==> src/rtl/snake_pkg.sv <==
// Shared types for the snake LED grid: direction encoding, cell occupancy states
// and the direction-reversal helper used by entry detection.
package snake_pkg;

    localparam int DIR_N = 4;

    typedef enum logic [1:0] {
        UP    = 2'b00,
        LEFT  = 2'b01,
        RIGHT = 2'b10,
        DOWN  = 2'b11
    } dir_t;

    typedef enum logic [1:0] {
        OFF  = 2'b00,
        HEAD = 2'b01,
        BODY = 2'b10
    } cell_state_t;

    // The encoding is chosen so that reversing a direction is a bitwise invert.
    function automatic dir_t opposite(input dir_t d);
        return dir_t'(~d);
    endfunction

endpackage

==> src/rtl/snake_entry_detect.sv <==
// Flags when a neighbouring head is about to move into this cell.
// Also used by the apple-placement logic.
module snake_entry_detect
    import snake_pkg::*;
(
    input  logic [3:0] nbr_head,
    input  logic [7:0] nbr_dir,
    output logic       entry
);

    // The neighbour on side s enters us when it heads back toward side s.
    always_comb begin
        entry = 1'b0;
        for (int s = 0; s < DIR_N; s++) begin
            if (nbr_head[s] && (nbr_dir[2*s +: 2] == opposite(dir_t'(2'(s))))) begin
                entry = 1'b1;
            end
        end
    end

endmodule

==> src/rtl/snake_cell.sv <==
// Per-LED occupancy cell: tracks head/body presence, remaining life in move
// steps, growth on apple steps, and a sticky self-collision flag.
module snake_cell
    import snake_pkg::*;
#(
    parameter int LEN_W      = 6,
    parameter int START_HEAD = 0,
    parameter int START_LEN  = 3
) (
    input  logic             clk,
    input  logic             reset,
    input  logic             move_stb,
    input  logic             grow,
    input  logic             halt,
    input  logic             clear,
    input  logic             spawn,
    input  logic [LEN_W-1:0] length,
    input  logic [3:0]       nbr_head,
    input  logic [7:0]       nbr_dir,
    output logic             lit,
    output logic             is_head,
    output logic             collision,
    output logic [LEN_W-1:0] life
);

    cell_state_t      state_q, state_d;
    logic [LEN_W-1:0] life_q, life_d;
    logic             coll_q, coll_d;
    logic             entry;
    logic             step;
    logic [LEN_W-1:0] len_eff;
    logic [LEN_W-1:0] nlife;

    snake_entry_detect u_entry (
        .nbr_head (nbr_head),
        .nbr_dir  (nbr_dir),
        .entry    (entry)
    );

    assign step    = move_stb & ~halt;
    assign len_eff = (length == '0) ? LEN_W'(1) : length;

    // Growth holds life rather than adding to it, so life can never exceed len_eff.
    always_comb begin
        if (grow || life_q == '0) nlife = life_q;
        else                      nlife = life_q - LEN_W'(1);
    end

    always_comb begin
        state_d = state_q;
        life_d  = life_q;
        coll_d  = coll_q;
        if (clear) begin
            state_d = OFF;
            life_d  = '0;
            coll_d  = 1'b0;
        end else if (spawn) begin
            state_d = HEAD;
            life_d  = len_eff;
        end else if (step) begin
            unique case (state_q)
                OFF: begin
                    if (entry) begin
                        state_d = HEAD;
                        life_d  = len_eff;
                    end
                end
                HEAD: begin
                    if (entry) begin
                        coll_d = 1'b1;
                        life_d = len_eff;
                    end else if (nlife != '0) begin
                        state_d = BODY;
                        life_d  = nlife;
                    end else begin
                        state_d = OFF;
                        life_d  = '0;
                    end
                end
                BODY: begin
                    if (entry) begin
                        // A tail leaving on this very step frees the cell for the head.
                        if (!(life_q == LEN_W'(1) && !grow)) coll_d = 1'b1;
                        state_d = HEAD;
                        life_d  = len_eff;
                    end else if (nlife != '0) begin
                        life_d = nlife;
                    end else begin
                        state_d = OFF;
                        life_d  = '0;
                    end
                end
                default: begin
                    state_d = OFF;
                    life_d  = '0;
                end
            endcase
        end
    end

    always_ff @(posedge clk) begin
        if (reset) begin
            state_q <= (START_HEAD != 0) ? HEAD : OFF;
            life_q  <= (START_HEAD != 0) ? LEN_W'(START_LEN) : '0;
            coll_q  <= 1'b0;
        end else begin
            state_q <= state_d;
            life_q  <= life_d;
            coll_q  <= coll_d;
        end
    end

    assign lit       = (state_q != OFF);
    assign is_head   = (state_q == HEAD);
    assign collision = coll_q;
    assign life      = life_q;

endmodule

==> config.mk <==
export PLATFORM = ihp-sg13g2
export DESIGN_NAME = snake_cell
export DESIGN_NICKNAME = d
export VERILOG_FILES = /design/src/rtl/snake_pkg.sv /design/src/rtl/snake_entry_detect.sv /design/src/rtl/snake_cell.sv
export SDC_FILE = /design/constraint.sdc
export NUM_CORES = 1
export LEC_CHECK = 0
export BUFFER_PORTS_ARGS = -buffer_cell sg13g2_buf_2
export CORE_AREA = 20 20 83 86
export CTS_BUF_LIST = sg13g2_buf_4 sg13g2_buf_8
export CTS_CLUSTER_SIZE = 8
export DETAILED_ROUTE_END_ITERATION = 12
export DIE_AREA = 0 0 103 106
export SYNTH_ARGS = -nofsm -noshare
export SYNTH_HDL_FRONTEND = slang
export SYNTH_SLANG_ARGS = --single-unit
==> constraint.sdc <==
create_clock -name clk -period 1.3 [get_ports clk]
set_input_delay 0.26 -clock clk [delete_from_list [all_inputs] [get_ports clk]]
set_output_delay 0.26 -clock clk [all_outputs]
set_load 0.02 [all_outputs]
# --- Yosys cells after proc, flatten, opt, wreduce, memory -nomap -nowiden ---
# Index checks and enable logic that the tools add are counted.
totals:
  elab_cells: 69
  regBits: 9
classes:
  muxes: 24
  eq_ne: 15
  reduce_logical: 22
  n_bitwise: 3
  addsub: 1
op_table:
  columns: ["operator", "count"]
  rows:
  - ["6-bit two-way mux", 7]
  - ["6-bit logical NOT", 2]
  - ["6-bit one-hot mux with 2 select lines", 1]
  - ["2-bit two-way mux", 5]
  - ["1-bit two-way mux", 9]
  - ["3-bit inequality test, second input constant", 3]
  - ["2-bit inequality test, second input constant", 4]
  - ["4-bit AND reduction", 2]
  - ["2-bit equality test, second input constant", 3]
  - ["6-bit by 1-bit equality test with 1-bit output, second input constant", 1]
  - ["2-bit one-hot mux with 3 select lines", 1]
  - ["6-bit AND reduction", 1]
  - ["2-bit nonzero test", 3]
  - ["6-bit nonzero test", 1]
  - ["6-bit by 1-bit subtractor with 6-bit output, second input constant", 1]
  - ["1-bit logical AND", 5]
  - ["2-bit by 1-bit equality test with 1-bit output, second input constant", 2]
  - ["2-bit logical NOT", 2]
  - ["4-bit inequality test, second input constant", 1]
  - ["2-bit OR reduction", 2]
  - ["3-bit OR reduction", 1]
  - ["2-bit by 1-bit inequality test with 1-bit output, second input constant", 1]
  - ["1-bit inverter", 2]
  - ["1-bit one-hot mux with 2 select lines", 1]
  - ["other kinds (4)", 4]

# --- Longest topological paths before layout ---
# Gate-level depths: netlist of the first run.
logic_depth:
  ltp_word: 10
  depth_mapped: 8
  ltp_nobuf: 6

# --- Hierarchy ---
# A second synthesis of the first run with hierarchy kept.
hier_totals:
  hier_cells: 92
  area_unflattened_um2: 1242.6
modules_own_cells:
  columns: ["mod", "n_inst", "area_per_inst_um2", "cells_per_inst", "seq_area_each_um2"]
  rows:
  - ["snake_cell", 1, 1184.6, 86, 440.9]
  - ["snake_entry_detect", 1, 58.0, 6, 0.0]

# --- Worst setup path before layout of the first run ---
# Ideal clock, no wire load.
synth_path:
  path_type: "input -> register"
  start: "input nbr_dir[3]"
  end: "register life_q[1] (netlist: life[1])"
  setup_time_ns: 0.123
  t_required_ns: 1.177
  cell_stages: 7
  n_path_buf: 1
  arrival_time_ns: 1.032
  slack_ns: 0.145
  path_cell_list: "nor2b_1 a22oi_1 and4_1 buf_8 a22oi_1 a21o_1 a21oi_2"
synth_between:
  elab_chain_len: 9
  elab_cells_between_ends: 11
  classes_between: "2 x eq/ne; 7 x mux; 2 x reduce/logical"
synth_lines:
  columns: ["item", "line_no", "text"]
  rows:
  - ["from (decl)", "snake_cell.sv:19", "input logic [7:0] nbr_dir,"]
  - ["2-bit equality test (*)", "snake_entry_detect.sv:15", "if (nbr_head[s] && (nbr_dir[2*s +: 2] == opposite(dir_t'(2'(s))))) begin"]
  - ["1-bit logical AND (*)", "snake_entry_detect.sv:15", null]
  - ["1-bit two-way mux (*) (3 in series)", "snake_entry_detect.sv:15", null]
  - ["6-bit two-way mux", "snake_cell.sv:69", "if (entry) begin"]
  - ["6-bit one-hot mux with 2 select lines", "snake_cell.sv:61", "unique case (state_q)"]
  - ["6-bit two-way mux", "snake_cell.sv:60", "end else if (step) begin"]
  - ["6-bit two-way mux", "snake_cell.sv:57", "end else if (spawn) begin"]
  - ["to (signal assigned)", "snake_cell.sv:104", "life_q <= (START_HEAD != 0) ? LEN_W'(START_LEN) : '0;"]
  - ["to (signal assigned)", "snake_cell.sv:108", "life_q <= life_d;"]
  - ["to (decl)", "snake_cell.sv:27", "logic [LEN_W-1:0] life_q, life_d;"]
# Mark *: on every way between the ends. The rest lies on a longest branch, timed or not. The select of a mux whose other input is x is not followed.
# A chain may end at the register's enable or synchronous reset.

# --- Final worst setup path of the first run ---
layout_path:
  start: "input nbr_dir[1]"
  end: "register life_q[0] (netlist: life[0])"
layout_between:
  elab_chain_len: 10
  elab_cells_between_ends: 12
  classes_between: "2 x eq/ne; 8 x mux; 2 x reduce/logical"
layout_lines:
  columns: ["item", "line_no"]
  rows:
  - ["2-bit equality test (*)", "snake_entry_detect.sv:15"]
  - ["1-bit logical AND (*)", "snake_entry_detect.sv:15"]
  - ["1-bit two-way mux (*) (4 in series)", "snake_entry_detect.sv:15"]
  - ["6-bit two-way mux", "snake_cell.sv:69"]
  - ["6-bit one-hot mux with 2 select lines", "snake_cell.sv:61"]
  - ["6-bit two-way mux", "snake_cell.sv:60"]
  - ["6-bit two-way mux", "snake_cell.sv:57"]
# Marked as above.

==> impl_metrics.py, run 1 <==
metrics = {
    "status": {
        "status": "complete, no violations",
    },
    "detailed_routing": {
        "wl_metal4_um": 84,
        "antenna_left": 0,
        "viasPerCell": 5.80,
        "metal2_length_mm": 2.14,
        "routedWlPerCell_um": 23.3,
        "route.detailed.drc": 0,
        "vias": 946,
        "metal3_length_mm": 1.57,
        "drt_iter0_drc": 82,
        "routed_wl_mm": 3.79,
        "dr.pass1.iters": 4,
    },
    "floorplan": {
        "die_width_um": 103,
        "fp.dieH_um": 106,
        "nWellTaps": 0,
        "row_count": 16,
        "start_util_pct": 39.6,
        "die_area_um2": 10900,
        "io_pins": 34,
        "core_um2": 3770,
    },
    "finish": {
        "n_fill_cell": 242,
        "regArea_um2": 441,
        "multiInputGateArea_um2": 925,
        "fin_util_pct": 49.6,
        "drive_gt1_share_pct": 25.2,
        "area_growth_pct": 25.2,
        "n_antenna_cell": 0,
        "final_cells": 163,
        "final_nets": 189,
    },
    "place": {
        "gp_congestion": 0.529,
        "port_buffers": 33,
        "place_ws_ps": -15.9,
        "dp.cells": 159,
        "hpwl_mm": 3.16,
    },
    "pwr": {
        "p_sw_uw": 154,
        "comb_power_share_pct": 21.4,
        "swShare_pct": 22.2,
        "ir_worst_vdd_uv": 6250,
        "p_seq_share_pct": 56.6,
        "clockPowerShare_pct": 21.9,
        "power_per_cell_area_nw_per_um2": 371,
        "cellLeakagePower_uw": 0.125,
        "intPower_uw": 540,
    },
    "timing": {
        "finClkSkew_ps": 2.90,
        "min_period_ps": 1180,
        "tightest_slew_ps": 240,
        "setup_viol": 0,
        "grt_setup_unrepaired": "no",
        "drv_slew": 0,
        "max-slew-margin-rel_pct": 90.4,
        "fmax_mhz": 846,
        "fin_crit_sh_pct": 91.0,
        "setup_ws_ps": 117,
        "hold_viol": 0,
        "fanout_violations": 0,
    },
    "cts": {
        "htree_levels": 1,
        "clock-sinks": 9,
        "clkTransAtPathRegs_ps": 40,
        "cts_root_buf": "buf_4",
        "cts_setup_buffers": 0,
        "cts_buffer_depth": 2,
        "clock_latency_ps": 170,
        "cts_buffers": 3,
        "post_cts_resized": 0,
        "cts_tree": "done",
        "cts_hold_buf": 0,
    },
    "setup_path": {
        "reg2regPathDepth": 6,
        "worst-path-max-fanout": 4,
        "ff2ff_setup_slack_ps": 180,
        "r2r-start": "state_q[0]",
        "r2r-end": "life[0]",
        "end_kind": "register",
        "critPathArrivalTime_ps": 1230,
        "cp-startpoint": "nbr_dir[1]",
        "required_ps": 1350,
        "crit_type": "in2reg",
        "worst_setup_path_start_kind": "input pin",
    },
    "global_routing": {
        "grt_remaining_overflow": 0,
        "grt_pass1_wl_mm": 6.12,
        "grt_pass1_vias": 962,
        "track_usage_pct": 5.12,
        "grt_max_degree": 9,
        "antenna_found_initial": 0,
    },
    "min_path": {
        "worstHoldPathType": "in2reg",
        "hold_depth": 2,
        "min_to": "life[5]",
        "min_from": "length[5]",
    },
    "synth": {
        "synth_area_um2": 1500,
        "syn_area_per_cell_um2": 13.0,
        "yosys_warnings": 1,
        "yosysSeqAreaShare_pct": 29.5,
        "synth.largest_area_cell": "dfrbpq_1",
        "netlist_instances": 115,
        "yosys.cell_types.count": 28,
        "ys_seq_elements": 9,
        "ys_top_cells_by_area": "dfrbpq_1 (29%), a21oi_1 (7.3%), o21ai_1 (6.1%)",
        "yosysTopAreaCellShare_pct": 29.5,
    },
    "flow_run": {
        "cap_viol_max_count": 0,
    },
}
-- area by class of cell --
class | count | share of cell area (%)
repair buffers | 41 | 19.1
tie cells | 9 | 3.49
clock inverters | 1 | 0.291
multi-input cells | 94 | 49.4
clock buffers | 3 | 2.33
flip-flops and latches | 9 | 23.5
inverters | 6 | 1.84
-- state kept, by name, summed over array words and instances, names as in the netlist --
signal	cells
state_q	2
life	6
collision	1
-- placed cells by master, fill, tap and decap left out, types with 6 or more instances in the layout --
master / synthesis / routed
tiehi: 1 / 9
o21ai_1: 10 / 10
dfrbpq_1: 9 / 9
nand2_1: 6 / 6
nor2b_1: 7 / 7
buf_1: 1 / 8
a22oi_1: 7 / 7
buf_2: 1 / 33
a21oi_1: 12 / 12
nor2_1: 9 / 9
inv_1: 5 / 6
-- metrics by stage --
step	hold WS [ps]	TNS (ps)	instance area, µm²	total power [µW]
after floorplan	329	0	1550	491
after global placement	281	-4.97	1820	541
after detailed placement	285	-15.9	1820	544
after CTS	290	0	1870	700
after global routing	287	0	1870	729
final	292	0	1870	694
-- critical path, cell delays in order --
cell and delay (ps):
buf_2 60, and2_1 70, a22oi_1 160, buf_1 150
nand4_1 170, nor4_1 210, a22oi_1 110, nand2b_1 50
-- cells in the mapped netlist, drive strengths merged --
cell and instances:
a21o 5, a21oi 15, a221oi 1, a22oi 7, and2 4, and3 3, and4 1, buf 5
dfrbpq 9, inv 6, mux2 1, nand2 6, nand2b 5, nand3 4, nand4 1, nor2 9
nor2b 8, nor3 5, nor4 3, o21ai 10, or2 3, or3 3, tiehi 1
-- kinds of logic after synthesis --
group / share of synthesized area (%)
AND/OR/NAND/NOR: 34.1
AO/OA/AOI/OAI: 26.6
buffers and inverters: 8.13
flip-flops: 29.5
multiplexers: 1.21
other: 0.486
-- layer usage --
metal / part of all wire [%] / up-vias / global-route usage, %
Metal3: 41 / 25 / 7.60
Metal5: 0 / - / 0
Metal1: - / 503 / -
Metal4: 2.2 / 0 / 0
Metal2: 56 / 418 / 13.8
-- power by group through the flow --
stage | clock, µW | sequential (µW) | combinational, µW
2_1_floorplan | 0 | 401 | 90.0
3_3_place_gp | 0 | 397 | 144
3_5_place_dp | 0 | 397 | 147
4_1_cts | 160 | 393 | 147
5_1_grt | 172 | 394 | 164
6_report | 152 | 393 | 149
-- worst max path at each step --
stage               endpoint  slack [ps]  cells after the start
floorplan            life[1]         140                      7
global placement     life[0]          -5                      8
detailed placement   life[0]         -20                      8
finish               life[0]         120                      8
global route         life[0]          40                      8
CTS                  life[0]         150                      8
Power figures use the tool's default switching activity.
==> inputs of run 2 (changes only) <==
--- a/config.mk
+++ b/config.mk
@@ -11,6 +11,7 @@
 export CTS_CLUSTER_SIZE = 8
 export DETAILED_ROUTE_END_ITERATION = 12
 export DIE_AREA = 0 0 103 106
+export PLACE_DENSITY_LB_ADDON = 0.08
 export SYNTH_ARGS = -nofsm -noshare
 export SYNTH_HDL_FRONTEND = slang
 export SYNTH_SLANG_ARGS = --single-unit
==> impl_metrics.py, run 2 (synthesized netlist as in run 1, its figures left out) <==
metrics = {
    "finish": {
        "area_growth_pct": 26.2,
        "fin_util_pct": 50.0,
        "layout_commonest_cell": "buf_2",
        "final_nets": 191,
        "drive_gt1_share_pct": 24.8,
        "n_antenna_cell": 0,
        "mostFrequentLayoutCells": "buf_2 (33), a21oi_1 (12), o21ai_1 (10), buf_1 (10)",
        "largest_reg_flops": 6,
        "n_fill_cell": 248,
    },
    "setup_path": {
        "end_kind": "register",
        "cp_top_family": "simple AND/OR/NAND/NOR gates",
        "worst_setup_path_start_kind": "register",
        "crit_slowest_cell": "and4_1",
        "critPathArrivalTime_ps": 1180,
        "worst-path-max-fanout": 6,
        "r2r-end": "life[1]",
        "cpPeakStageDelay_ps": 250,
        "crit_type": "reg2reg",
        "reg2regPathDepth": 6,
        "ff2ff_setup_slack_ps": 160,
        "r2r-start": "state_q[0]",
        "critPathBufInv": 0,
        "required_ps": 1340,
        "cp-startpoint": "state_q[0]",
        "crit_chain": "nor2b_2 -> nand2b_1 -> and4_1 -> a22oi_1 -> a21o_1 -> a21oi_2",
    },
    "detailed_routing": {
        "dr.pass1.iters": 4,
        "drt_iter0_drc": 63,
        "vias": 929,
        "route.detailed.drc": 0,
        "antenna_left": 0,
        "routedWlPerCell_um": 21.5,
        "routed_wl_mm": 3.55,
        "viasPerCell": 5.63,
    },
    "min_path": {
        "min_from": "collision",
        "hold_depth": 2,
        "worstHoldPathType": "reg2reg",
        "min_to": "collision",
    },
    "global_routing": {
        "antenna_found_initial": 0,
        "track_usage_pct": 4.74,
        "grt_max_degree": 9,
        "grt_remaining_overflow": 0,
        "grt_pass1_wl_mm": 5.75,
        "grt_pass1_vias": 977,
    },
    "cts": {
        "cts_root_buf": "buf_4",
        "clock-sinks": 9,
        "cts_buffer_depth": 2,
        "clock_latency_ps": 170,
        "cts_setup_buffers": 0,
        "htree_levels": 1,
        "clkTransAtPathRegs_ps": 40,
        "post_cts_resized": 0,
        "cts_buffers": 3,
        "cts_tree": "done",
        "cts_hold_buf": 0,
    },
    "place": {
        "port_buffers": 33,
        "place_ws_ps": 30.7,
        "hpwl_mm": 3.01,
        "gp_congestion": 0.569,
    },
    "floorplan": {
        "fp.dieH_um": 106,
        "nWellTaps": 0,
        "start_util_pct": 39.6,
        "core_um2": 3770,
        "io_pins": 34,
        "die_width_um": 103,
        "row_count": 16,
        "die_area_um2": 10900,
    },
    "timing": {
        "drv_slew": 0,
        "fanout_violations": 0,
        "hold_viol": 0,
        "max-slew-margin-rel_pct": 90.7,
        "fin_crit_sh_pct": 87.4,
        "tns_ps": 0,
        "tightest_slew_ps": 233,
        "grt_setup_unrepaired": "no",
        "setup_ws_ps": 164,
        "finClkSkew_ps": 1.51,
        "min_period_ps": 1140,
        "setup_viol": 0,
        "fmax_mhz": 880,
    },
    "flow_run": {
        "cap_viol_max_count": 0,
    },
    "status": {
        "status": "complete, no violations",
    },
    "pwr": {
        "p_total_uw": 692,
        "cellLeakagePower_uw": 0.123,
        "ir_worst_vdd_uv": 1490,
        "power_per_cell_area_nw_per_um2": 367,
    },
}
run 2: cell count changes in the layout (fill, tap and decap cells not counted), sizes merged:
| cell | before | now |
|---|---|---|
| buf | 44 | 46 |
run 2: worst register-to-register path, stage by stage (launching register included):
cell	delay (ps)
dfrbpq_1	220
nor2b_2	160
nand2b_1	110
and4_1	250
a22oi_1	90
a21o_1	130
a21oi_2	60
run 2: layer usage:
| metal | vias to the layer above | track usage [%] | wire length, µm |
|---|---|---|---|
| Metal5 | - | 0 | 0 |
| Metal4 | 0 | 0 | 37 |
| Metal3 | 16 | 8.10 | 1760 |
| Metal2 | 406 | 11.3 | 1750 |
| Metal1 | 507 | - | - |
run 2: how the worst max path moves through the flow:
stage,to,cells after the start,slack [ps]
CTS,life[1],6,170
finish,life[1],6,160
global route,life[2],7,80
detailed placement,life[1],7,30
floorplan,life[1],7,140
global placement,life[1],7,60
run 2: area by class of cell:
type                    count  area, µm²  area share [%]
tie cells                   9       65.3            3.46
flip-flops and latches      9        441            23.4
inverters                   6       34.5            1.83
repair buffers             43        372            19.7
multi-input cells          94        925            49.0
clock inverters             1       5.44           0.288
clock buffers               3       43.5            2.31
run 2: through the flow:
step	instance area (µm²)	hold slack (ps)	cells
6_report	1890	290	165
5_1_grt	1890	286	165
4_1_cts	1890	287	165
3_5_place_dp	1840	283	161
3_3_place_gp	1840	277	161
2_1_floorplan	1550	329	123
run 2: where the power goes:
part	internal, µW	switching (µW)	total, µW
clock	86.9	64.2	151
combinational	67.3	79.7	147
sequential	386	7.25	394
total	540	151	692
==> inputs of run 3 (changes only) <==
--- a/config.mk
+++ b/config.mk
@@ -8,10 +8,12 @@
 export BUFFER_PORTS_ARGS = -buffer_cell sg13g2_buf_2
 export CORE_AREA = 20 20 83 86
 export CTS_BUF_LIST = sg13g2_buf_4 sg13g2_buf_8
+export CTS_CLUSTER_DIAMETER = 40
 export CTS_CLUSTER_SIZE = 8
 export DETAILED_ROUTE_END_ITERATION = 12
 export DIE_AREA = 0 0 103 106
 export PLACE_DENSITY_LB_ADDON = 0.08
+export RECOVER_POWER = 100
 export SYNTH_ARGS = -nofsm -noshare
 export SYNTH_HDL_FRONTEND = slang
 export SYNTH_SLANG_ARGS = --single-unit
==> constraint.sdc (replaced) <==
create_clock -name clk -period 1.2 [get_ports clk]
set_input_delay 0.24 -clock clk [delete_from_list [all_inputs] [get_ports clk]]
set_output_delay 0.24 -clock clk [all_outputs]
set_load 0.02 [all_outputs]
==> impl_metrics.py, run 3 (synthesized netlist as in run 1, its figures left out) <==
metrics = {
    "status": {
        "status": "complete, no violations",
    },
    "cts": {
        "cts_buffers": 3,
        "cts_setup_buffers": 0,
        "clock_latency_ps": 170,
        "clock-sinks": 9,
        "cts_root_buf": "buf_4",
        "htree_levels": 1,
        "cts_tree": "done",
        "cts_buffer_depth": 2,
        "clkTransAtPathRegs_ps": 40,
    },
    "timing": {
        "finClkSkew_ps": 2.91,
        "setup_viol": 0,
        "fin_crit_sh_pct": 93.9,
        "setup_ws_ps": 73.3,
        "drv_slew": 0,
        "min_period_ps": 1130,
        "tightest_slew_ps": 212,
        "hold_viol": 0,
        "holdWs_ps": 278,
        "fmax_mhz": 888,
        "tns_ps": 0,
        "grt_setup_unrepaired": "no",
        "max-slew-margin-rel_pct": 91.6,
        "fanout_violations": 0,
    },
    "global_routing": {
        "track_usage_pct": 5.01,
        "grt_max_degree": 9,
        "grt_pass1_vias": 1006,
        "grt_remaining_overflow": 0,
        "grt_pass1_wl_mm": 6.12,
        "antenna_found_initial": 0,
    },
    "flow_run": {
        "cap_viol_max_count": 0,
    },
    "setup_path": {
        "worst-path-max-fanout": 6,
        "critPathArrivalTime_ps": 1180,
        "worst_setup_path_start_kind": "register",
        "end_kind": "register",
        "cpPeakStageDelay_ps": 220,
        "crit_chain": "or2_1 -> nor4_1 -> buf_1 -> nor3_1 -> a22oi_1 -> a21o_1 -> a21oi_2",
        "critPathBufInv": 1,
        "cp_top_family": "simple AND/OR/NAND/NOR gates",
        "required_ps": 1250,
        "crit_slowest_cell": "dfrbpq_1",
        "crit_type": "reg2reg",
    },
    "pwr": {
        "cellLeakagePower_uw": 0.125,
        "power_per_cell_area_nw_per_um2": 392,
        "ir_worst_vdd_uv": 2520,
    },
    "finish": {
        "final_nets": 196,
        "final_cells": 170,
        "drive_gt1_share_pct": 21.8,
        "layout_commonest_cell": "buf_2",
        "fin_area_um2": 1930,
        "mostFrequentLayoutCells": "buf_2 (27), buf_1 (20), a21oi_1 (12)",
        "area_growth_pct": 29.1,
        "largest_reg_flops": 6,
        "n_antenna_cell": 0,
    },
    "detailed_routing": {
        "routedWlPerCell_um": 22.2,
        "antenna_left": 0,
        "routed_wl_mm": 3.78,
        "route.detailed.drc": 0,
        "drt_iter0_drc": 69,
        "dr.pass1.iters": 4,
        "viasPerCell": 5.71,
        "vias": 970,
    },
    "floorplan": {
        "die_width_um": 103,
        "fp.dieH_um": 106,
        "row_count": 16,
        "die_area_um2": 10900,
        "io_pins": 34,
        "core_um2": 3770,
        "start_util_pct": 39.6,
        "nWellTaps": 0,
    },
    "place": {
        "place_ws_ps": -38.4,
        "gp_congestion": 0.565,
        "hpwl_mm": 3.26,
        "dp.cells": 166,
        "port_buffers": 33,
        "placed_cell_area_um2": 1880,
    },
    "min_path": {
        "worstHoldPathType": "in2reg",
    },
}
[run 3: cell types whose count changed in the layout (fill, tap and decap cells not counted)]
cell / delta
nor4_1: -1
nor4_2: +1
buf_4: +1
buf_2: -6
buf_1: +10
[run 3: power breakdown]
group / total (µW) / switching (µW) / internal, µW
clock network: 163 / 68.8 / 94.1
logic: 168 / 91.3 / 76.2
registers: 426 / 7.60 / 419
[run 3: what timing repair did]
action,CTS,global route
hold buffers,0,0
setup endpoints to repair,0,1
resized for setup,0,1
[run 3: layout make-up]
cell class / instances / area (µm²)
repair buffers: 48 / 405
clock inverters: 1 / 5.44
flip-flops and latches: 9 / 441
tie cells: 9 / 65.3
inverters: 6 / 34.5
multi-input cells: 94 / 936
fillers: 233 / 1840
clock buffers: 3 / 43.5
[run 3: layer usage]
metal	vias to the layer above	wire (µm)	track usage [%]
Metal2	423	1910	12.5
Metal1	521	-	-
Metal5	-	3	0
Metal3	24	1780	8.16
Metal4	2	83	0
[run 3: path summary, 6_finish.rpt]
check / start / end / slack [ps] / cells past startpoint
min: length[5] / life[5] / 280 / 2
min reg2reg: collision / collision / 300 / 2
max reg2reg: life[3] / life[1] / 70 / 7
max: life[3] / life[1] / 70 / 7
[run 3: through the flow]
| stage | utilization, % | power (µW) |
|---|---|---|
| after floorplan | - | 531 |
| after global placement | 49.9 | 596 |
| after detailed placement | 49.9 | 597 |
| after CTS | 51.2 | 761 |
| after global routing | 51.2 | 792 |
| final | 51.2 | 757 |
